File: config.mk
export PLATFORM = asap7
export DESIGN_NAME = load_store_unit
export DESIGN_NICKNAME = d
export VERILOG_FILES = /design/src/rtl/mem_pkg.sv /design/src/rtl/lsu_decode.sv /design/src/rtl/load_store_unit.sv
export SDC_FILE = /design/constraint.sdc
export NUM_CORES = 1
export LEC_CHECK = 0
export BUFFER_PORTS_ARGS = -buffer_cell BUFx2_ASAP7_75t_R
export CAP_MARGIN = 5
export CORE_MARGIN = 1
export CORE_UTILIZATION = 55
export CORNER = BC
export CTS_CLUSTER_DIAMETER = 50
export DETAILED_ROUTE_END_ITERATION = 10
export GPL_TIMING_DRIVEN = 1
export PLACE_DENSITY = 0.84
export SLEW_MARGIN = 30
export SYNTH_ARGS = -nofsm -noshare
export SYNTH_HDL_FRONTEND = slang
export SYNTH_SLANG_ARGS = --single-unit
File: constraint.sdc
# times in ps, capacitances in fF
create_clock -name clk_i -period 445 [get_ports clk_i]
set_input_delay 133.5 -clock clk_i [delete_from_list [all_inputs] [get_ports clk_i]]
set_output_delay 133.5 -clock clk_i [all_outputs]
set_load 2 [all_outputs]
File: src/rtl/mem_pkg.sv
// mem_pkg: cache access-select codes, exception causes and LSU FSM states
// shared by the load/store unit and the data cache.
package mem_pkg;

    localparam logic [3:0] SEL_IDLE = 4'b0000;
    localparam logic [3:0] SEL_LB   = 4'b1000;
    localparam logic [3:0] SEL_LH   = 4'b1001;
    localparam logic [3:0] SEL_LW   = 4'b1010;
    localparam logic [3:0] SEL_LBU  = 4'b1100;
    localparam logic [3:0] SEL_LHU  = 4'b1101;
    localparam logic [3:0] SEL_SB   = 4'b1011;
    localparam logic [3:0] SEL_SH   = 4'b1110;
    localparam logic [3:0] SEL_SW   = 4'b1111;

    localparam logic [3:0] CAUSE_LD_MISALIGN = 4'd4;
    localparam logic [3:0] CAUSE_LD_FAULT    = 4'd5;
    localparam logic [3:0] CAUSE_ST_MISALIGN = 4'd6;
    localparam logic [3:0] CAUSE_ST_FAULT    = 4'd7;

    typedef enum logic [1:0] {
        ST_IDLE   = 2'd0,
        ST_ACCESS = 2'd1,
        ST_EXC    = 2'd2
    } lsu_state_e;

endpackage

File: src/rtl/lsu_decode.sv
// lsu_decode: maps funct3 + store flag to a cache select code and flags
// misaligned half/word addresses; illegal funct3 falls back to LW/SW.
module lsu_decode
    import mem_pkg::*;
(
    input  logic       store_i,
    input  logic [2:0] funct3_i,
    input  logic [1:0] addr_lo_i,
    output logic [3:0] sel_o,
    output logic       misaligned_o
);

    logic half;
    logic word;

    always_comb begin
        sel_o = store_i ? (funct3_i == 3'b000 ? SEL_SB :
                           funct3_i == 3'b001 ? SEL_SH : SEL_SW)
                        : (funct3_i == 3'b000 ? SEL_LB :
                           funct3_i == 3'b001 ? SEL_LH :
                           funct3_i == 3'b100 ? SEL_LBU :
                           funct3_i == 3'b101 ? SEL_LHU : SEL_LW);
        half = (sel_o == SEL_LH) || (sel_o == SEL_LHU) || (sel_o == SEL_SH);
        word = (sel_o == SEL_LW) || (sel_o == SEL_SW);
        misaligned_o = (half && addr_lo_i[0]) || (word && addr_lo_i != 2'b00);
    end

endmodule

File: src/rtl/load_store_unit.sv
// load_store_unit: memory-stage LSU; latches one request, holds it on the
// cache while busy, times out stuck accesses and returns load data to WB.
module load_store_unit
    import mem_pkg::*;
#(
    parameter int BUSY_TIMEOUT = 15
) (
    input  logic        clk_i,
    input  logic        rst_i,
    input  logic        req_valid_i,
    output logic        req_ready_o,
    input  logic        req_store_i,
    input  logic [2:0]  req_funct3_i,
    input  logic [31:0] req_addr_i,
    input  logic [31:0] req_wdata_i,
    input  logic [4:0]  req_rd_i,
    input  logic        flush_i,
    output logic [31:0] cache_addr_o,
    output logic [31:0] cache_wdata_o,
    output logic [3:0]  cache_sel_o,
    input  logic [31:0] cache_rdata_i,
    input  logic        cache_busy_i,
    output logic        wb_valid_o,
    output logic [31:0] wb_data_o,
    output logic [4:0]  wb_rd_o,
    output logic        exc_valid_o,
    output logic [3:0]  exc_cause_o,
    output logic [31:0] exc_addr_o
);

    lsu_state_e  state_q, state_d;
    logic [31:0] addr_q, addr_d, wdata_q, wdata_d;
    logic [31:0] wb_data_q, wb_data_d, exc_addr_q, exc_addr_d;
    logic [3:0]  sel_q, sel_d, exc_cause_q, exc_cause_d;
    logic [4:0]  rd_q, rd_d, wb_rd_q, wb_rd_d;
    logic        store_q, store_d, flushed_q, flushed_d, wb_valid_q, wb_valid_d;
    logic [7:0]  cnt_q, cnt_d;
    logic [8:0]  cnt_inc;
    logic [3:0]  dec_sel;
    logic        dec_mis;
    logic        access;

    lsu_decode u_decode (
        .store_i      (req_store_i),
        .funct3_i     (req_funct3_i),
        .addr_lo_i    (req_addr_i[1:0]),
        .sel_o        (dec_sel),
        .misaligned_o (dec_mis)
    );

    assign cnt_inc = {1'b0, cnt_q} + 9'd1;

    always_comb begin
        state_d     = state_q;
        addr_d      = addr_q;
        wdata_d     = wdata_q;
        sel_d       = sel_q;
        rd_d        = rd_q;
        store_d     = store_q;
        flushed_d   = flushed_q;
        cnt_d       = cnt_q;
        wb_valid_d  = 1'b0;
        wb_data_d   = wb_data_q;
        wb_rd_d     = wb_rd_q;
        exc_cause_d = exc_cause_q;
        exc_addr_d  = exc_addr_q;
        case (state_q)
            ST_IDLE: if (req_valid_i && !flush_i) begin
                addr_d    = req_addr_i;
                wdata_d   = req_wdata_i;
                sel_d     = dec_sel;
                rd_d      = req_rd_i;
                store_d   = req_store_i;
                cnt_d     = 8'd0;
                flushed_d = 1'b0;
                state_d   = dec_mis ? ST_EXC : ST_ACCESS;
                if (dec_mis) begin
                    exc_cause_d = req_store_i ? CAUSE_ST_MISALIGN : CAUSE_LD_MISALIGN;
                    exc_addr_d  = req_addr_i;
                end
            end
            ST_ACCESS: begin
                // a flush anywhere in the access kills the writeback/exception, not the access
                flushed_d = flushed_q | flush_i;
                if (!cache_busy_i) begin
                    state_d = ST_IDLE;
                    if (!store_q && !flushed_d) begin
                        wb_valid_d = 1'b1;
                        wb_data_d  = cache_rdata_i;
                        wb_rd_d    = rd_q;
                    end
                end else begin
                    cnt_d = (cnt_q == 8'hff) ? cnt_q : cnt_inc[7:0];
                    if (cnt_inc >= 9'(BUSY_TIMEOUT)) begin
                        state_d = flushed_d ? ST_IDLE : ST_EXC;
                        if (!flushed_d) begin
                            exc_cause_d = store_q ? CAUSE_ST_FAULT : CAUSE_LD_FAULT;
                            exc_addr_d  = addr_q;
                        end
                    end
                end
            end
            default: state_d = ST_IDLE;
        endcase
    end

    always_ff @(posedge clk_i or negedge rst_i) begin
        if (!rst_i) begin
            state_q     <= ST_IDLE;
            addr_q      <= '0;
            wdata_q     <= '0;
            sel_q       <= SEL_IDLE;
            rd_q        <= '0;
            store_q     <= 1'b0;
            flushed_q   <= 1'b0;
            cnt_q       <= '0;
            wb_valid_q  <= 1'b0;
            wb_data_q   <= '0;
            wb_rd_q     <= '0;
            exc_cause_q <= '0;
            exc_addr_q  <= '0;
        end else begin
            state_q     <= state_d;
            addr_q      <= addr_d;
            wdata_q     <= wdata_d;
            sel_q       <= sel_d;
            rd_q        <= rd_d;
            store_q     <= store_d;
            flushed_q   <= flushed_d;
            cnt_q       <= cnt_d;
            wb_valid_q  <= wb_valid_d;
            wb_data_q   <= wb_data_d;
            wb_rd_q     <= wb_rd_d;
            exc_cause_q <= exc_cause_d;
            exc_addr_q  <= exc_addr_d;
        end
    end

    assign access        = (state_q == ST_ACCESS);
    assign req_ready_o   = (state_q == ST_IDLE);
    assign cache_sel_o   = access ? sel_q : SEL_IDLE;
    assign cache_addr_o  = access ? addr_q : 32'd0;
    assign cache_wdata_o = access ? wdata_q : 32'd0;
    assign wb_valid_o    = wb_valid_q;
    assign wb_data_o     = wb_data_q;
    assign wb_rd_o       = wb_rd_q;
    assign exc_valid_o   = (state_q == ST_EXC);
    assign exc_cause_o   = exc_cause_q;
    assign exc_addr_o    = exc_addr_q;

endmodule

==> run metrics, run 1 <==
CP endpoint kind=primary output; core area=around 190 um^2; initial DRC count=270; clk slew on worst S/H paths=13 ps; cells after synthesis=749; grt ovf=0; setup tns final=0 ps; htree depth=4; Root Buffer=BUFx4; Final min period=408 ps; DP HPWL=between 1500 and 2000 um; first-pass GRT wire length=3880 um; largest net degree at the start of global routing=92; pwr/cell area=20300 nW/um^2; vias=8169; Mean Syn Cell Area=roughly 0.15 um^2; commonest non-fill, non-tap cell in the layout=BUFx2; CTS tree=built; Worst slew margin=47.4%; Ant. Diodes=0; Initial Utilization=56.6%; slowest CP cell=DFFASRHQNx1; Yosys warnings=1; Routed Antenna Nets=0; Post-Syn Area=109 um^2; sw frac=38.3%; drc violations=0; row count=between 50 and 60; Fin. Hold Viols=0; Die W=between 15 and 20 um; Die Area=259 um^2; CTS buffer count=17; gr usage total=11.5%; Pwr Total=2.85 mW; worst-margin pin slew=about 170 ps; Post CTS Setup Buffer Count=0; post-DR wirelength/cell=1.95 um; Leak=63.9 nW; final-layout fill cell count=1006; Worst-Skew Late Latency=62 ps; routability cong.=0.586; Crit path top cell by count=INVx1; Hold WS=39.3 ps; Max Clk Rate=2450 MHz; internal power=1.76 mW; commonest non-fill, non-tap cells in the layout=251 x BUFx2, 158 x DFFASRHQNx1, 158 x TIEHIx1, 149 x NOR2x1, 108 x AO21x1; WP data arrival=275 ps; max-slew violation count=0; CP startpoint kind=flip-flop; status=finished clean; share of cells above drive strength 1=28.5%; Net Sw Power=1.09 mW; Max Root-Sink Buffers=2; period utilization=91.8%; P&R area growth vs syn=28.4%; final setup fails=0; Multi-input gate area=just over 40 um^2; RSZ-0062 raised after global routing=false; final net count=1250; Max VDD drop=just over 6 mV; drt total wl=between 2000 and 2500 um; Unique masters post-synth=33; storage element area=59.9 um^2; drt pass-1 iters=4; Top Ports=between 200 and 300; Vias/cell=roughly 6.5; Worst path max stage delay=71 ps; Flop pwr share=39.0%; vias in the first global route=a little under 8000; Worst Skew=approximately 3.7 ps; crit-path cells=INVx1 > OR3x1 > INVx1 > BUFx2; CP Class=reg -> out; number of synthesized register bits=between 150 and 200; sequential element share of the synthesized area=a little over half; Post-CTS Resized=0; Combinational Power Share=a little over two fifths; final core occ=72.7%; total of max-cap violations=0; worst hold-check path type=reg -> reg; CTS sink count=158; cts-stage hold buffer count=0; Die Ht=around 16 um; Buffers on Ports=252; Clk pwr share=17.0%; Crit Path Max Fanout=23; fin area=141 um^2; CP required=312 ps; placed inst area=135 um^2
per-stage QoR:
step                      cells  setup slack, ps
after floorplan             906              119
after global placement     1222              111
after detailed placement   1222              109
after CTS                  1253             42.2
after global routing       1254             28.6
final                      1254             36.5
flip-flops by register name, indices dropped and copies added, names as in the netlist:
register and count:
wdata_q 32, wb_valid_o 1, store_q 1, wb_data_o 32
state_q 2, exc_cause_o 3, flushed_q 1, exc_addr_o 32
wb_rd_o 5, rd_q 5, cnt_q 8, addr_q 32
sel_q 4
kinds of logic after synthesis:
kind of cell           synth area share (%)
AO/OA/AOI/OAI                          16.2
buffers and inverters                  7.78
flip-flops                             54.7
other                                0.0799
AND/OR/NAND/NOR                        21.2
power groups by stage:
stage | logic (mW) | clock network, mW | registers [mW]
detailed placement | 1.25 | 0 | 1.12
CTS | 1.25 | 0.489 | 1.11
finish | 1.25 | 0.485 | 1.11
floorplan | 0.937 | 0 | 1.10
global placement | 1.24 | 0 | 1.12
global route | 1.31 | 0.505 | 1.13
cell usage after synthesis, drive strengths merged:
library cell	n	area (um^2)
AND2	5	0.496
AND3	21	1.84
AND4	21	2.14
AO21	108	9.45
AO221	14	2.04
AO32	1	0.117
AOI21	28	3.27
BUF	49	3.86
DFFASRHQN	158	59.9
INV	106	4.65
NAND2	28	2.51
NOR2	149	13.0
OA21	13	1.33
OA211	2	0.233
OA22	1	0.146
OA31	1	0.219
OAI21	7	0.816
OAI22	1	0.146
OR2	2	0.204
OR3	26	2.33
OR4	5	0.539
OR5	1	0.117
TIEHI	1	0.0437
TIELO	1	0.0437
worst max-delay path: cells and delay by family, from the launching register on:
kind | cells | cell delay [ps]
buffers and inverters | 3 | 91
DFF | 1 | 71
and+or+nand+nor | 1 | 42
routing by layer:
layer  vias up  part of all wire, %  wire length [um]  track usage [%]
M1        3036                    -                 -                -
M2        4269                   33               815             26.8
M3         738                   44              1070             20.9
M4         126                   18               436             5.94
M5           0                  4.7               115             3.46
M6           0                    0                 0                0
M7           -                    0                 0                0
area by class of cell:
cell class                      count  share of cell area (%)
Tap cell                          102                    2.12
Clock buffer                       20                    2.85
Clock inverter                     11                   0.705
Inverter                          106                    3.31
Multi-Input combinational cell    434                    29.3
Tie cell                          159                    4.95
Sequential cell                   158                    42.6
Timing Repair Buffer              264                    14.2
path summary, 6_finish.rpt:
path | startpoint | end | slack (ps) | cells past startpoint
setup / recovery | state_q[1] | cache_addr_o[7] | 37 | 4
hold / removal | exc_addr_o[6] | exc_addr_o[6] | 39 | 1
setup reg to reg | state_q[1] | exc_addr_o[22] | 128 | 5
hold reg to reg | exc_addr_o[6] | exc_addr_o[6] | 39 | 1
max in group asynchronous | rst_i | wb_data_o[6] | 273 | 2
min in group asynchronous | rst_i | exc_cause_o[2] | 82 | 1
Note: power is estimated with default switching activity, not from simulation.
==> inputs of run 2 (changes only) <==
--- a/config.mk
+++ b/config.mk
@@ -7,13 +7,14 @@
 export LEC_CHECK = 0
 export BUFFER_PORTS_ARGS = -buffer_cell BUFx2_ASAP7_75t_R
 export CAP_MARGIN = 5
-export CORE_MARGIN = 1
-export CORE_UTILIZATION = 55
+export CELL_PAD_IN_SITES_DETAIL_PLACEMENT = 0
+export CELL_PAD_IN_SITES_GLOBAL_PLACEMENT = 1
+export CORE_UTILIZATION = 45
 export CORNER = BC
 export CTS_CLUSTER_DIAMETER = 50
 export DETAILED_ROUTE_END_ITERATION = 10
 export GPL_TIMING_DRIVEN = 1
-export PLACE_DENSITY = 0.84
+export PLACE_DENSITY_LB_ADDON = 0.1
 export SLEW_MARGIN = 30
 export SYNTH_ARGS = -nofsm -noshare
 export SYNTH_HDL_FRONTEND = slang
==> run 2 against run 1 <==
Global-route usage shrank 1.6 points. Clock skew increased by 0.10 ps. Hold slack barely moved. Maximum frequency up 0.37%. First-iteration DRC count is 12% lower. Wire length increased by 3.3%. Die area increased by 19%. Largest power group unchanged.
==> run metrics, run 2 (synthesis results as in run 1) <==
status=finished clean; placed inst area=136 um^2; Root Buffer=BUFx4; Leak=64.3 nW; Max VDD drop=around 5.9 mV; Post CTS Setup Buffer Count=0; Worst Reg-to-Reg Cells=6; Max Root-Sink Buffers=2; pwr/cell area=approximately 20000 nW/um^2; final setup fails=0; Fin. Hold Viols=0; Worst-Skew Late Latency=between 60 and 70 ps; Vias/cell=between 6 and 7; Initial Utilization=45.7%; Worst slew margin=53.8%; Ant. Diodes=0; M4 Usage GRT=5.46%; commonest non-fill, non-tap cells in the layout=252 x BUFx2, 158 x DFFASRHQNx1, 158 x TIEHIx1, 149 x NOR2x1, 108 x AO21x1; gr usage total=9.83%; Max Clk Rate=~2500 MHz; CTS buffer count=17; Buffers on Ports=252; drt total wl=about 2500 um; Hold Startpoint=sel_q[3]; Hold EP=sel_q[3]; r2r endpoint=exc_addr_o[2]; core area=239 um^2; first-pass GRT wire length=3890 um; drt pass-1 iters=4; Die Ht=17.6 um; hold depth=1; P&R area growth vs syn=29.4%; final net count=around 1300; CP required=a little over 300 ps; M3 Use GR=17.2%; Hold WS=39.3 ps; post-DR wirelength/cell=1.99 um; Top Ports=254; Crit Path Max Fanout=23; grt M2 use=between 20% and 30%; final core occ=59.2%; fin area=142 um^2; cts-stage hold buffer count=0; Die Area=310 um^2; routability cong.=0.554; busiest layer in global routing=M2; period utilization=roughly 91%; Final min period=a little over 400 ps; RSZ-0062 raised after global routing=false; clk slew on worst S/H paths=13 ps; CP Class=reg -> out; row count=57; CTS sink count=158; Multi-input gate area=41.2 um^2; initial DRC count=around 240; largest net degree at the start of global routing=146; reg2reg setup slack=137 ps; WP data arrival=273 ps; worst-margin pin slew=148 ps; vias=8152; Die W=17.6 um; worst hold-check path type=reg -> reg; CP endpoint kind=primary output; pre-CTS setup slack=107 ps; max-slew violation count=0; Worst Skew=3.80 ps; reg2reg start=state_q[1]; vias in the first global route=7476; DP HPWL=1790 um; Routed Antenna Nets=0; commonest non-fill, non-tap cell in the layout=BUFx2; htree depth=4; share of cells above drive strength 1=28.6%; total of max-cap violations=0; drc violations=0; final-layout fill cell count=1366; worst setup slack after layout=38.0 ps; Post-CTS Resized=0; grt ovf=0; storage element area=59.9 um^2; CTS tree=built; setup tns final=0 ps; CP startpoint kind=flip-flop
## run 2: area by class of cell
type                            count  share of cell area, %
Tap cell                          114                   2.35
Sequential cell                   158                   42.3
Inverter                          106                   3.28
Timing Repair Buffer              266                   14.4
Clock buffer                       20                   2.72
Multi-Input combinational cell    434                   29.1
Tie cell                          159                   4.91
Clock inverter                     11                  0.988
## run 2: worst max-delay path, stage by stage, from the launching register on
cell,delay (ps)
DFFASRHQNx1,71
INVx1,70
OR3x1,41
INVx1,8
BUFx2,15
## run 2: per-stage QoR
stage               power, mW  cells
detailed placement       2.38   1235
CTS                      2.86   1266
finish                   2.85   1268
global placement         2.38   1235
global route             2.95   1268
floorplan                2.04    906
## run 2: worst max path at each step
| stage | startpoint | end | depth (start not counted) | slack (ps) |
|---|---|---|---|---|
| floorplan | state_q[0] | cache_wdata_o[10] | 6 | 119 |
| global placement | flush_i | cnt_q[6] | 7 | 109 |
| detailed placement | flush_i | cnt_q[6] | 7 | 107 |
| CTS | state_q[1] | cache_addr_o[4] | 4 | 39 |
| global route | state_q[1] | cache_addr_o[4] | 4 | 28 |
| finish | state_q[1] | cache_addr_o[5] | 4 | 38 |
## run 2: power breakdown
| part | leakage [nW] | total [mW] | switching, mW | internal, mW |
|---|---|---|---|---|
| Sequential | 18.3 | 1.11 | 0.205 | 0.910 |
| Clock | 4.37 | 0.475 | 0.220 | 0.256 |
| Combinational | 41.6 | 1.26 | 0.671 | 0.588 |
| Total | 64.3 | 2.85 | 1.10 | 1.75 |
## run 2: metal layers
layer | wire length, um | part of all wire (%) | up-vias
M2 | 947 | 38 | 4408
M4 | 354 | 14 | 130
M5 | 127 | 5.0 | 0
M6 | 0 | 0 | 0
M1 | - | - | 3040
M7 | 0 | 0 | -
M3 | 1090 | 43 | 574
